[src/rtl/pipe_ctrl_unit.sv]
// pipe_ctrl_unit
//   Pipelined control unit. Decodes the RV opcode of the instruction in ID and
//   carries its control bundle through the ID/EX, EX/MEM and MEM/WB registers.
//   It detects load-use hazards and applies the external stall and flush.
//   Every stage output is a field of that stage's register, so a bundle
//   appears at EX one cycle after decode, at MEM after two and at WB after three.
//
// Ports
//   clk_i, rst_i             clock (rising edge), synchronous reset (active high)
//   instr_op_i               opcode of the instruction in ID
//   rs1_i, rs2_i, rd_i       register indices of the instruction in ID
//   stall_i                  freezes all three stage registers
//   flush_i                  replaces the ID instruction with a bubble
//   hold_if_o                load-use hazard: hold PC and IF/ID (combinational)
//   ex_*                     ALU/branch controls, illegal flag and rd held in ID/EX
//   mem_*                    memory read/write strobes held in EX/MEM
//   wb_*                     write-back controls and rd held in MEM/WB
module pipe_ctrl_unit #(
  parameter int REG_AW     = 5,
  parameter bit EN_EXT_OPS = 1'b1
) (
  input  logic              clk_i,
  input  logic              rst_i,
  input  logic [6:0]        instr_op_i,
  input  logic [REG_AW-1:0] rs1_i,
  input  logic [REG_AW-1:0] rs2_i,
  input  logic [REG_AW-1:0] rd_i,
  input  logic              stall_i,
  input  logic              flush_i,
  output logic              hold_if_o,
  output logic [1:0]        ex_ALU_op_o,
  output logic              ex_ALUSrc_o,
  output logic              ex_PCSrcA_o,
  output logic              ex_Branch_o,
  output logic              ex_Jump_o,
  output logic              ex_JumpReg_o,
  output logic              ex_illegal_o,
  output logic [REG_AW-1:0] ex_rd_o,
  output logic              mem_MemRead_o,
  output logic              mem_MemWrite_o,
  output logic              wb_RegWrite_o,
  output logic              wb_MemtoReg_o,
  output logic              wb_Link_o,
  output logic [REG_AW-1:0] wb_rd_o
);

  typedef enum logic [6:0] {
    OP_LOAD  = 7'b0000011,
    OP_OPIMM = 7'b0010011,
    OP_STORE = 7'b0100011,
    OP_REG   = 7'b0110011,
    OP_BRANCH = 7'b1100011,
    OP_JAL   = 7'b1101111,
    OP_JALR  = 7'b1100111,
    OP_LUI   = 7'b0110111,
    OP_AUIPC = 7'b0010111
  } opcodeT;

  localparam logic [1:0] ALU_ADD   = 2'b00;
  localparam logic [1:0] ALU_SUB   = 2'b01;
  localparam logic [1:0] ALU_FUNCT = 2'b10;
  localparam logic [1:0] ALU_PASSB = 2'b11;

  // One record per stage; an all-zero record is the bubble.
  typedef struct packed {
    logic [1:0]        aluOp;
    logic              aluSrc;
    logic              pcSrcA;
    logic              branch;
    logic              jump;
    logic              jumpReg;
    logic              regWrite;
    logic              memRead;
    logic              memWrite;
    logic              memtoReg;
    logic              link;
    logic              illegal;
    logic [REG_AW-1:0] rd;
  } stageT;

  stageT dec;
  stageT idEx, exMem, memWb;
  logic  usesRs1, usesRs2;
  logic  hazard;

  // ---------------------------------------------------------------- decode
  always_comb begin
    // NOTE: every field gets a default before the case, so opcodes that set
    // only some controls cannot leave the rest holding a value (no latch).
    dec     = '0;
    usesRs1 = 1'b0;
    usesRs2 = 1'b0;
    case (instr_op_i)
      OP_LOAD: begin
        dec.aluSrc = 1'b1; dec.regWrite = 1'b1; dec.memRead = 1'b1;
        dec.memtoReg = 1'b1; usesRs1 = 1'b1;
      end
      OP_OPIMM: begin
        dec.aluSrc = 1'b1; dec.regWrite = 1'b1; usesRs1 = 1'b1;
      end
      OP_STORE: begin
        dec.aluSrc = 1'b1; dec.memWrite = 1'b1;
        usesRs1 = 1'b1; usesRs2 = 1'b1;
      end
      OP_REG: begin
        dec.aluOp = ALU_FUNCT; dec.regWrite = 1'b1;
        usesRs1 = 1'b1; usesRs2 = 1'b1;
      end
      OP_BRANCH: begin
        dec.aluOp = ALU_SUB; dec.branch = 1'b1;
        usesRs1 = 1'b1; usesRs2 = 1'b1;
      end
      OP_JAL, OP_JALR, OP_LUI, OP_AUIPC: begin
        if (EN_EXT_OPS) begin
          case (instr_op_i)
            OP_JAL: begin
              dec.jump = 1'b1; dec.regWrite = 1'b1; dec.link = 1'b1;
            end
            OP_JALR: begin
              dec.aluSrc = 1'b1; dec.jump = 1'b1; dec.jumpReg = 1'b1;
              dec.regWrite = 1'b1; dec.link = 1'b1; usesRs1 = 1'b1;
            end
            OP_LUI: begin
              dec.aluOp = ALU_PASSB; dec.aluSrc = 1'b1; dec.regWrite = 1'b1;
            end
            default: begin // AUIPC
              dec.aluOp = ALU_ADD; dec.aluSrc = 1'b1; dec.pcSrcA = 1'b1;
              dec.regWrite = 1'b1;
            end
          endcase
        end else begin
          dec.illegal = 1'b1;
        end
      end
      default: dec.illegal = 1'b1;
    endcase
    dec.rd = rd_i;
  end

  // ------------------------------------------------------- load-use hazard
  // A load in EX cannot forward its data to the ID instruction in time.
  assign hazard = idEx.memRead && (idEx.rd != '0) &&
                  ((usesRs1 && (rs1_i == idEx.rd)) ||
                   (usesRs2 && (rs2_i == idEx.rd)));
  assign hold_if_o = hazard;

  // ------------------------------------------------------- stage registers
  always_ff @(posedge clk_i) begin
    // NOTE: the stage records are ordinary flops, so reset clears every one of
    // them and any in-flight bundle is discarded rather than left to drain.
    if (rst_i) begin
      idEx  <= '0;
      exMem <= '0;
      memWb <= '0;
    end else if (!stall_i) begin
      // NOTE: non-blocking, so each stage takes the value its predecessor held
      // before this edge and the three registers shift together.
      exMem <= idEx;
      memWb <= exMem;
      idEx  <= (flush_i || hazard) ? '0 : dec;
    end
  end

  // --------------------------------------------------------------- outputs
  assign ex_ALU_op_o    = idEx.aluOp;
  assign ex_ALUSrc_o    = idEx.aluSrc;
  assign ex_PCSrcA_o    = idEx.pcSrcA;
  assign ex_Branch_o    = idEx.branch;
  assign ex_Jump_o      = idEx.jump;
  assign ex_JumpReg_o   = idEx.jumpReg;
  assign ex_illegal_o   = idEx.illegal;
  assign ex_rd_o        = idEx.rd;
  assign mem_MemRead_o  = exMem.memRead;
  assign mem_MemWrite_o = exMem.memWrite;
  assign wb_RegWrite_o  = memWb.regWrite;
  assign wb_MemtoReg_o  = memWb.memtoReg;
  assign wb_Link_o      = memWb.link;
  assign wb_rd_o        = memWb.rd;

endmodule

[config.mk]
export PLATFORM = asap7
export DESIGN_NAME = pipe_ctrl_unit
export DESIGN_NICKNAME = d
export VERILOG_FILES = /design/src/rtl/pipe_ctrl_unit.sv
export SDC_FILE = /design/constraint.sdc
export NUM_CORES = 1
export LEC_CHECK = 0
export ABC_AREA = 1
export ABC_CLOCK_PERIOD_IN_PS = 340
export BUFFER_PORTS_ARGS = -buffer_cell BUFx3_ASAP7_75t_R
export CELL_PAD_IN_SITES_DETAIL_PLACEMENT = 0
export CELL_PAD_IN_SITES_GLOBAL_PLACEMENT = 2
export CORE_MARGIN = 1
export CORE_UTILIZATION = 31
export CORNER = WC
export DETAILED_ROUTE_END_ITERATION = 12
export PLACE_DENSITY = 0.83
export SYNTH_ARGS = -nofsm -noshare
export SYNTH_HDL_FRONTEND = slang
export SYNTH_SLANG_ARGS = --single-unit
[constraint.sdc]
# times in ps, capacitances in fF
create_clock -name clk_i -period 340 [get_ports clk_i]
set_input_delay 51 -clock clk_i [delete_from_list [all_inputs] [get_ports clk_i]]
set_output_delay 51 -clock clk_i [all_outputs]
set_load 1 [all_outputs]
==> Word level (Yosys, flattened, before mapping) <==
Cells that the tools add are included.
{ "op_classes": {"n_eq_ne": 11, "muxes": 18, "reduce_logical": 15} }
{ "ops": {"columns": ["cell", "count"], "rows": [
  ["$eq 7x6->1 const B", 3],
  ["$eq 7x7->1 const B", 3],
  ["$mux 18", 1],
  ["$eq 7x5->1 const B", 2],
  ["$mux 1", 12],
  ["$eq 5x5->1", 2],
  ["$reduce_or 3->1", 3],
  ["$reduce_or 9->1", 1],
  ["$eq 7x2->1 const B", 1],
  ["$reduce_or 7->1", 1],
  ["$pmux 2 s3", 1],
  ["$reduce_bool 5->1", 1],
  ["$reduce_or 5->1", 1],
  ["$logic_and 1x1->1", 4],
  ["$mux 2", 2],
  ["$pmux 1 s2", 2],
  ["$reduce_or 4->1", 1],
  ["$logic_or 1x1->1", 2],
  ["$reduce_or 2->1", 1]
]} }
{ "word_totals": {"out_inout_bits": 24, "input_bits": 26, "word_cells": 67, "ff_bits": 36} }

==> Longest topological paths before layout <==
Gate-level depths: netlist of the first run.
{ "logic_depth": {"word_depth": 8, "depth_mapped": 11, "depth_no_buf": 10} }

==> Worst setup path before layout of the first run <==
No wires, ideal clock.
{ "synth_path": {"path_type": "register to register", "from": "reg idEx, in the netlist ex_rd_o[2]", "to": "reg idEx, in the netlist ex_ALUSrc_o", "stages_incl_launch_ff": 9, "arrival_time_ps": 359.2, "setup_time_ps": 29.9, "path_slack_ps": -49.0, "n_path_buf": 1, "synth_period_minus_slack_ps": 389.0, "path_cell_list": "DFFHQNx1 > XNOR2x2 > NOR3x1 > NAND3x1 > OAI21x1 > AOI21x1 > BUFx6f > NAND2x1 > AOI21x1"} }
{ "synth_via": {"elab_chain_cells": 6, "word_cells_on_any_way": 10} }
{ "synth_rtl": {"columns": ["item", "line", "source"], "rows": [
  ["from (decl)", "82", "stageT idEx, exMem, memWb;"],
  ["from (signal assigned)", "160", "idEx <= (flush_i || hazard) ? '0 : dec;"],
  ["$eq 5x5->1, on equally long branches", "143, 144", null],
  ["$logic_and 1x1->1, on equally long branches", "143, 144", null],
  ["$logic_or 1x1->1", "143", "((usesRs1 && (rs1_i == idEx.rd)) ||"],
  ["$logic_and 1x1->1 *", "142", "assign hazard = idEx.memRead && (idEx.rd != '0) &&"],
  ["$logic_or 1x1->1 *", "160", null],
  ["$mux 18 *", "160", null]
]} }
Mark *: on every way between the ends. The rest lies on a longest branch, timed or not.
A chain may end at the register's enable or synchronous reset.

==> Worst setup path after layout of the first run <==
{ "layout_path": {"from": "reg idEx, in the netlist ex_rd_o[4]", "to": "out hold_if_o"} }
{ "layout_via": {"elab_chain_cells": 4, "word_cells_on_any_way": 8} }
{ "layout_rtl": {"columns": ["item", "line", "source"], "rows": [
  ["$eq 5x5->1, on equally long branches", "143, 144", null],
  ["$logic_and 1x1->1, on equally long branches", "143, 144", null],
  ["$logic_or 1x1->1", "143", null],
  ["$logic_and 1x1->1 *", "142", null],
  ["to (decl)", "30", "output logic hold_if_o,"]
]} }
Marked as above.

==> results of run 1 <==
cells in the final DEF, fill, tap and decap left out, types with 7 or more instances in the layout:
| master | instances |
|---|---|
| NOR2x1 | 9 |
| NAND2x2 | 18 |
| AOI21x1 | 24 |
| XNOR2x2 | 7 |
| OA21x2 | 34 |
| BUFx3 | 51 |
| INVx1 | 35 |
| NAND2x1 | 25 |
| BUFx2 | 25 |
| AND2x2 | 9 |
| DFFHQNx1 | 33 |
layout make-up:
class | instances | area, um2 | share of cell area, %
multi-input combinational | 146 | 16.53 | 44.31
timing repair buffer | 76 | 6.590 | 17.66
tap | 70 | 2.041 | 5.471
sequential | 33 | 9.623 | 25.79
clock buffer | 6 | 0.5686 | 1.524
inverter | 42 | 1.954 | 5.236
logic make-up after synthesis:
group / share of synthesized area, %
buffers and inverters: 11.28
and+or+nand+nor: 26.36
AOI/OAI and AO/OA: 22.87
DFF: 33.85
xor gates and xnor gates: 5.641
through the flow:
| stage | TNS, ps | worst slack (ps) | utilization [%] | hold slack [ps] | area [um2] |
|---|---|---|---|---|---|
| floorplan | -531.9 | -49.02 | - | 88.02 | 28.43 |
| global placement | -340.6 | -25.04 | 39.55 | 99.12 | 35.52 |
| detailed placement | -363.5 | -25.29 | 39.55 | 99.27 | 35.52 |
| CTS | -1032 | -84.98 | 41.40 | 24.91 | 37.18 |
| global route | -1297 | -99.86 | 41.54 | 19.64 | 37.31 |
| finish | -1045 | -86.15 | 41.54 | 25.78 | 37.31 |
flip-flops by register name, summed over array words and instances (netlist names), 2 cells and up:
| signal | flops |
|---|---|
| wb_rd_o | 5 |
| idEx | 3 |
| ex_ALU_op_o | 2 |
| exMem | 7 |
| ex_rd_o | 5 |
how the worst max path moves through the flow:
stage,from,to,slack [ps],depth (start not counted)
detailed placement,ex_rd_o[2],ex_ALU_op_o[0],-25,8
finish,ex_rd_o[4],hold_if_o,-86,6
global placement,ex_rd_o[2],ex_ALU_op_o[0],-25,8
global route,ex_rd_o[1],hold_if_o,-100,6
floorplan,ex_rd_o[2],ex_ALUSrc_o,-49,8
CTS,ex_rd_o[4],hold_if_o,-85,6
timing repair:
item | 4_1_cts | 5_1_grt
endpoints found under the setup margin | 17 | 22
pin swaps | 10 | 10
setup buffers | 3 | 0
resized for setup | 15 | 6
power breakdown:
group          internal (uW)  total [uW]  switching, uW
logic                   22.2        43.3           20.8
clock network           21.4        48.7           27.3
registers               93.6        94.9           1.25
metal layers:
| metal | GRT usage, % | part of all wire (%) | up-vias |
|---|---|---|---|
| M7 | 0 | 0 | - |
| M2 | 10.39 | 38 | 1008 |
| M1 | - | - | 859 |
| M5 | 2.032 | 4.8 | 0 |
| M3 | 10.30 | 50 | 74 |
| M4 | 2.081 | 6.9 | 38 |
| M6 | 0 | 0 | 0 |
worst max-delay path, delay by kind of cell, from the launching register on:
family / cells / cell delay [ps]
buf+inv: 1 / 26
xor+xnor: 1 / 60
flops: 1 / 100
compound gates: 1 / 21
simple gates: 3 / 92
==> results by group, run 1 <==
Routing
  • Vias per cell: 5.306
  • Wl on M2: 200 um
  • # DRC: 0
  • Via count: 1,979
  • Routed M4 length: 36 um
  • Drt total wl: 524 um
  • Routed wl M3: 262 um
  • Final ANT Viol Nets: 0
  • WL/cell: 1.405 um
  • Initial DRC Count: 19
  • Drt first pass iters: 3

STA
  • Min Tclk post-route: 426.1 ps
  • Setup slack after layout: -86.15 ps
  • Period utilization: 125.3%
  • Endpoints failing hold: 0
  • Fin. max-slew vios: 0
  • Final setup viols: 17
  • RSZ-0062 raised after global routing: true
  • Setup Skew: 7.776 ps
  • Relative slew margins: 44.08%
  • Slew @ Worst Pin: 179.0 ps
  • Fmax: 2.347 GHz

Setup path
  • Critical path capture point type: output port
  • Crit-path max FO: 3
  • Reg2reg end: ex_ALU_op_o[0]
  • Critical path startpoint category: flop
  • WS Path Type: reg2out
  • CP required: 289 ps
  • Crit path cell chain: XOR2x2, AND3x1, NAND2x1, OAI21x1, AND2x2, BUFx3
  • CP max-delay cell: DFFHQNx1
  • Worst Reg2Reg Path Length in Cells: 9
  • Data arrival time of the critical path: 375 ps
  • Setup slack, reg-to-reg: -63 ps
  • CP peak stage delay: 100 ps
  • Worst r2r src: ex_rd_o[2]

Cells and area
  • Antenna diodes: 0
  • Proportion of layout cells with a drive suffix above 1: 53.47%
  • Synth-to-Final Area Change: 31.23%
  • # nets final: 330
  • Finished Layout Cells: 373
  • Filler cell count: 499

Clock tree
  • CTS tree: done
  • Num CTS Buffers: 5
  • Longest Clk Path Bufs: 2
  • Clock latency on the worst-skew pair: 75 ps
  • CTS root buf: BUFx2
  • Hold-fix buffers, CTS: 0
  • # H-tree levels: 2
  • Clock-pin slew of the registers on the worst-case setup and hold paths: 44 ps
  • CTS Sinks: 33

Worst hold path
  • Hold EP: ex_rd_o[2]
  • Critical hold path startpoint: rd_i[2]
  • Hold Crit Class: in2reg
  • Worst Hold Depth: 4

Placed design
  • Cells after DPL: 364
  • IO buf count: 49
  • GPL Wtd Cong: 0.5391
  • Post-DP HPWL: 427 um

Yosys
  • Ys async rst share: 0%
  • Average size of a mapped cell: 0.1195 um2
  • Top_reg_cell synth: DFFHQNx1
  • Yosys warns: 1
  • Dominant cell type by area after synthesis: DFFHQNx1
  • Seq/Total Area, Yosys: 33.85%
  • Synth Net Count: 264
  • Synthesized area: 28.43 um2
  • Commonest cells post-synth: NAND2x1 (41), INVx1 (39), OA21x2 (34)
  • #FFs+latches synth: 33
  • Post-synthesis cell count: 238
  • Synth top area cells: DFFHQNx1 (34%), NAND2x1 (13%), OA21x2 (12%)
  • Synth top area share: 33.85%
  • Netlist cell types: 21
  • Most common cell in the synthesized netlist: NAND2x1

Floorplanning
  • Die area: 134.0 um2
  • CORE AREA: 89.81 um2
  • Die Height: 11.58 um
  • Die width: 11.58 um
  • # rows: 35
  • Initial core utilization: 31.66%
  • I/O Pins: 50

GRT
  • Overall Global Routing Usage: 5.077%
  • Vias in the first global route: 2,019
  • Largest net degree at the start of global routing: 41
  • Overflow after GRT: 0
  • Global-route wire length before repair: 885 um

Power
  • Worst VDD drop: 1.850 mV
  • Pwr dens: 5009 nW/um2
  • Leak Pwr: 0.4857 uW
  • Power consumption: 186.9 uW

Status
  • Violated checks: negative setup slack
  • Outcome: finished with violations

Run
  • MaxCap Viol Count: 0
Note: power is estimated with default switching activity, not from simulation.
==> run 2: changes to the inputs <==
Settings changed: ABC_CLOCK_PERIOD_IN_PS 340 to 470, CORE_UTILIZATION 31 to 34, PLACE_DENSITY 0.83 to 0.86.
Clock period 340 ps to 470 ps, I/O delays scaled along.
==> results by group, run 2 (synthesized netlist as in run 1, its figures left out) <==
Status
  • Outcome: finished, final reports clean

Cells and area
  • Commonest non-fill, non-tap cell in the layout: BUFx3
  • Proportion of layout cells with a drive suffix above 1: 42.70% (-11 points)
  • # nets final: 306 (-7.3%)
  • Largest register FFs: 7 (unchanged)
  • Most frequent cells in the layout: BUFx3 (51), NAND2x1 (41), INVx1 (39)
  • Synth-to-Final Area Change: 21.08%
  • Top reg by flops: exMem
  • Finished Layout Cells: 347 (-7.0%)
  • Antenna diodes: 0 (unchanged)

Routing
  • Drt total wl: 493 um (-5.9%)
  • Vias per cell: 5.311 (+0.11%)
  • Via count: 1,843 (-6.9%)
  • WL/cell: 1.421 um (+1.1%)
  • Initial DRC Count: 22 (+3)
  • # DRC: 0 (unchanged)
  • Drt first pass iters: 3 (unchanged)
  • Final ANT Viol Nets: 0 (unchanged)

STA
  • Slew @ Worst Pin: 196.4 ps (+17.44 ps)
  • Final setup viols: 0 (-17)
  • Relative slew margins: 38.62% (-5.5 points)
  • Period utilization: 97.84%
  • Min Tclk post-route: 459.8 ps
  • RSZ-0062 raised after global routing: true
  • Setup TNS: 0 ps (+1045 ps)
  • Setup Skew: 6.866 ps (-0.9101 ps)
  • Endpoints failing hold: 0 (unchanged)
  • Fmax: 2.175 GHz
  • Fin. max-slew vios: 0 (unchanged)

Run
  • MaxCap Viol Count: 0 (unchanged)

Setup path
  • WS Path Type: reg2out
  • Data arrival time of the critical path: 389 ps (+14 ps)
  • Critical path capture point type: output port
  • Crit-path max FO: 4 (+1)
  • CP required: 400 ps (+111 ps)
  • Critical path startpoint category: flop

GRT
  • Global Route M3 Usage: 9.669% (-0.63 points)
  • Largest net degree at the start of global routing: 41 (unchanged)
  • Global-route wire length before repair: 819 um (-7.5%)
  • Overflow after GRT: 0 (unchanged)
  • Vias in the first global route: 1,842 (-8.8%)
  • Overall Global Routing Usage: 5.178% (+0.10 points)
  • Busiest layer in global routing: M2
  • GRT M2 Usage: 11.48% (+1.1 points)
  • M4 Use GR: 2.090% (+0.0093 points)

Clock tree
  • Post-CTS sizing: 0 (-15)
  • CTS root buf: BUFx2
  • Clock-pin slew of the registers on the worst-case setup and hold paths: 49 ps (+5 ps)
  • Postcts setup bufs: 0 (-3)
  • Num CTS Buffers: 5 (unchanged)
  • # H-tree levels: 2 (unchanged)
  • Clock latency on the worst-skew pair: 76 ps (about the same)
  • CTS tree: done
  • Longest Clk Path Bufs: 2 (unchanged)
  • Hold-fix buffers, CTS: 0 (unchanged)
  • CTS Sinks: 33 (unchanged)

Power
  • Sw Share: 25.13% (-1.3 points)
  • Power consumption: 141.9 uW (-24%)
  • Sequential share of power: 48.5% (-2.3 points)
  • Power share of the combinational group: 19.5% (-3.7 points)
  • Psw: 35.66 uW (-28%)
  • Cell-internal power: 105.8 uW (-23%)
  • Clock Power Share: 32.0% (+6.0 points)
  • Pwr dens: 4122 nW/um2 (-18%)
  • Worst VDD drop: 1.024 mV (-45%)
  • Leak Pwr: 0.4360 uW (-10%)

Placed design
  • Cells after DPL: 339 (-6.9%)
  • GPL Wtd Cong: 0.5120 (-5.0%)
  • Post-DP HPWL: 402.4 um (-5.8%)
  • IO buf count: 49 (unchanged)

Worst hold path
  • Hold Crit Class: in2reg

Floorplanning
  • Die width: 11.14 um (-3.7%)
  • Initial core utilization: 35.17% (+3.5 points)
  • CORE AREA: 80.83 um2 (-10%)
  • # rows: 33 (-5.7%)
  • Die Height: 11.14 um (-3.7%)
  • I/O Pins: 50 (unchanged)
  • Die area: 124.2 um2 (-7.3%)
## run 2: cell count changes in the layout (fill, tap and decap cells not counted)
cell,change
NAND2x2,-16
NAND2x1,+16
BUFx5,-2
BUFx10,+1
BUFx2,-18
BUFx6f,-3
INVx2,-4
INVx1,+4
## run 2: metrics by stage
stage	worst slack, ps	area (um2)	utilization, %	hold slack (ps)
6_report	10.17	34.42	42.59	35.03
3_5_place_dp	64.73	33.58	41.54	98.89
2_1_floorplan	80.98	28.43	-	95.35
3_3_place_gp	68.15	33.58	41.54	98.13
4_1_cts	2.150	34.42	42.59	34.45
5_1_grt	-8.765	34.42	42.59	31.82
## run 2: layout make-up
type | instances | area, um2
Tap cell | 66 | 1.925
Clock buffer | 8 | 0.8456
Timing Repair Buffer | 52 | 4.534
Sequential cell | 33 | 9.623
Inverter | 42 | 1.895
Fill cell | 436 | 46.41
Multi-Input combinational cell | 146 | 15.60
## run 2: critical path: stages (launching register included)
cell,delay (ps)
DFFHQNx1,111
XOR2x2,61
AND3x1,39
NAND2x1,18
OAI21x1,24
AND2x2,34
BUFx3,25
## run 2: final timing paths
path / to / from / slack [ps] / cells past startpoint
setup / recovery: hold_if_o / ex_rd_o[0] / 10 / 6
hold / removal: ex_Jump_o / rst_i / 35 / 2
setup reg to reg: ex_PCSrcA_o / ex_rd_o[0] / 77 / 8
hold reg to reg: idEx[10] / idEx[10] / 97 / 3
## run 2: power groups by stage
stage	clock network (uW)	logic, uW	registers [uW]
final	45.4	27.7	68.8
after floorplan	0	20.2	71.4
after global routing	48.2	29.3	68.9
after detailed placement	0	28.1	71.5
after global placement	0	28.0	71.5
after CTS	46.2	28.2	68.8
## run 2: routing by layer
| layer | wire length (um) | vias up |
|---|---|---|
| M1 | - | 813 |
| M2 | 204 | 927 |
| M3 | 233 | 74 |
| M4 | 33 | 29 |
| M5 | 21 | 0 |
| M6 | 0 | 0 |
| M7 | 0 | - |
==> run 3: changes to the inputs <==
Settings changed: CORE_UTILIZATION 34 to 30, CTS_BUF_LIST from default to BUFx16f_ASAP7_75t_R, PLACE_DENSITY 0.86 to 0.78.
==> results by group, run 3 (synthesized netlist as in run 1, its figures left out) <==
Clock tree
  • Clock latency on the worst-skew pair: 55 ps (-21 ps)
  • Clock-pin slew of the registers on the worst-case setup and hold paths: 14 ps (-35 ps)
  • CTS root buf: BUFx16f
  • Longest Clk Path Bufs: 2 (unchanged)
  • # H-tree levels: 2 (unchanged)
  • Num CTS Buffers: 5 (unchanged)
  • CTS Sinks: 33 (unchanged)
  • Hold-fix buffers, CTS: 0 (unchanged)
  • Post-CTS sizing: 0 (unchanged)
  • CTS tree: done
  • Postcts setup bufs: 0 (unchanged)

Setup path
  • Worst Reg2Reg Path Length in Cells: 8 (unchanged)
  • Crit-path max FO: 4 (unchanged)
  • Setup slack, reg-to-reg: 82 ps (+5 ps)
  • CP required: 400 ps (about the same)
  • Reg2reg end: ex_ALU_op_o[0]
  • Critical path startpoint category: flop
  • Worst r2r src: ex_rd_o[4]
  • Data arrival time of the critical path: 360 ps (-29 ps)
  • WS Path Type: reg2out
  • Critical path launch point: ex_rd_o[4]
  • Worst Setup EP: hold_if_o
  • Critical path capture point type: output port

Cells and area
  • Synth-to-Final Area Change: 25.95%
  • Commonest non-fill, non-tap cell in the layout: BUFx3
  • Antenna diodes: 0 (unchanged)
  • Most frequent cells in the layout: BUFx3 (51), NAND2x1 (41), INVx1 (39)
  • Final Util: 39.20% (-3.4 points)
  • # nets final: 306 (unchanged)
  • Filler cell count: 487 (+12%)
  • Largest register FFs: 7 (unchanged)
  • Proportion of layout cells with a drive suffix above 1: 42.70% (unchanged)
  • Top reg by flops: exMem
  • Finished Layout Cells: 351 (+1.2%)

GRT
  • Overall Global Routing Usage: 4.908% (-0.27 points)
  • Overflow after GRT: 0 (unchanged)
  • Global-route wire length before repair: 854 um (+4.3%)
  • Largest net degree at the start of global routing: 41 (unchanged)
  • Vias in the first global route: 1,814 (-1.5%)

Floorplanning
  • Die area: 137.7 um2 (+11%)
  • # rows: 35 (+6.1%)
  • Die width: 11.73 um (+5.3%)
  • Die Height: 11.73 um (+5.3%)
  • CORE AREA: 91.34 um2 (+13%)
  • I/O Pins: 50 (unchanged)
  • Initial core utilization: 31.13% (-4.0 points)

Routing
  • Drt first pass iters: 2 (-1)
  • WL/cell: 1.462 um (+2.9%)
  • Final ANT Viol Nets: 0 (unchanged)
  • # DRC: 0 (unchanged)
  • Via count: 1,878 (+1.9%)
  • Vias per cell: 5.350 (+0.74%)
  • Initial DRC Count: 42 (+91%)
  • Drt total wl: 513 um (+4.1%)

Placed design
  • Post-DP HPWL: 409.8 um (+1.8%)
  • Post-Place Worst Slack: 60.87 ps (-3.860 ps)
  • IO buf count: 49 (unchanged)
  • GPL Wtd Cong: 0.5067 (-1.0%)
  • Cells after DPL: 343 (+1.2%)

STA
  • Setup slack after layout: 39.51 ps (+29.34 ps)
  • Setup Skew: 2.858 ps (-4.008 ps)
  • Relative slew margins: 38.83% (+0.21 points)
  • Min Tclk post-route: 430.5 ps (-29.34 ps)
  • Period utilization: 91.59% (-6.2 points)
  • Slew @ Worst Pin: 195.7 ps (-0.6741 ps)
  • Fin. max-slew vios: 0 (unchanged)
  • Setup TNS: 0 ps (unchanged)
  • RSZ-0062 raised after global routing: false
  • Fmax: 2.323 GHz (+6.8%)
  • Final setup viols: 0 (unchanged)
  • Endpoints failing hold: 0 (unchanged)

Run
  • MaxCap Viol Count: 0 (unchanged)

Worst hold path
  • Hold Crit Class: in2reg

Status
  • Outcome: finished, final reports clean

Power
  • Leak Pwr: 0.4676 uW (+7.2%)
  • Worst VDD drop: 2.202 mV (+110%)
  • Pwr dens: 5473 nW/um2 (+33%)
run 3: cell types whose count changed in the layout (fill, tap and decap cells not counted):
cell     change
BUFx16f      +6
BUFx10       -2
BUFx6f       +1
INVx2        +2
BUFx2        -7
run 3: final cells by class:
cell class	instances	area (um2)	share of cell area [%]
clock buffers	6	1.925	5.375
clock inverters	2	0.1166	0.3257
inverters	42	1.895	5.293
multi-input cells	146	15.60	43.57
flip-flops and latches	33	9.623	26.87
well taps	70	2.041	5.700
repair buffers	52	4.607	12.87
run 3: how the worst min path moves through the flow:
| stage | from | end | slack [ps] | cells past startpoint |
|---|---|---|---|---|
| finish | rst_i | ex_ALU_op_o[0] | 67 | 2 |
| global route | rst_i | ex_ALU_op_o[0] | 70 | 2 |
| CTS | rst_i | ex_rd_o[4] | 69 | 2 |
| detailed placement | idEx[10] | idEx[10] | 99 | 3 |
| global placement | idEx[10] | idEx[10] | 98 | 3 |
| floorplan | ex_ALU_op_o[1] | ex_ALU_op_o[1] | 95 | 3 |
run 3: report_power, final:
part	internal (uW)	total (uW)	switching (uW)
logic	14.3	27.9	13.3
registers	68.9	70.1	1.06
clock network	69.3	98.0	28.6
total	153	196	42.9
run 3: critical path, stage by stage, from the launching register on:
cell and delay (ps):
DFFHQNx1 100, XOR2x2 61, AND3x1 41, NAND2x1 18, OAI21x1 24, AND2x2 35
BUFx3 25
run 3: metal layers:
layer | GRT usage (%) | routed length (um)
M3 | 8.931 | 230
M2 | 10.62 | 210
M7 | 0 | 0
M4 | 2.293 | 41
M5 | 2.343 | 31
M6 | 0 | 0
run 3: per-stage QoR:
| stage | area, um2 | power (uW) | hold WS, ps |
|---|---|---|---|
| final | 35.81 | 196.0 | 67.29 |
| after global routing | 35.81 | 201.8 | 70.27 |
| after CTS | 35.81 | 198.1 | 68.77 |
| after detailed placement | 33.77 | 99.89 | 98.57 |
| after global placement | 33.77 | 99.82 | 98.07 |
| after floorplan | 28.43 | 91.55 | 95.35 |
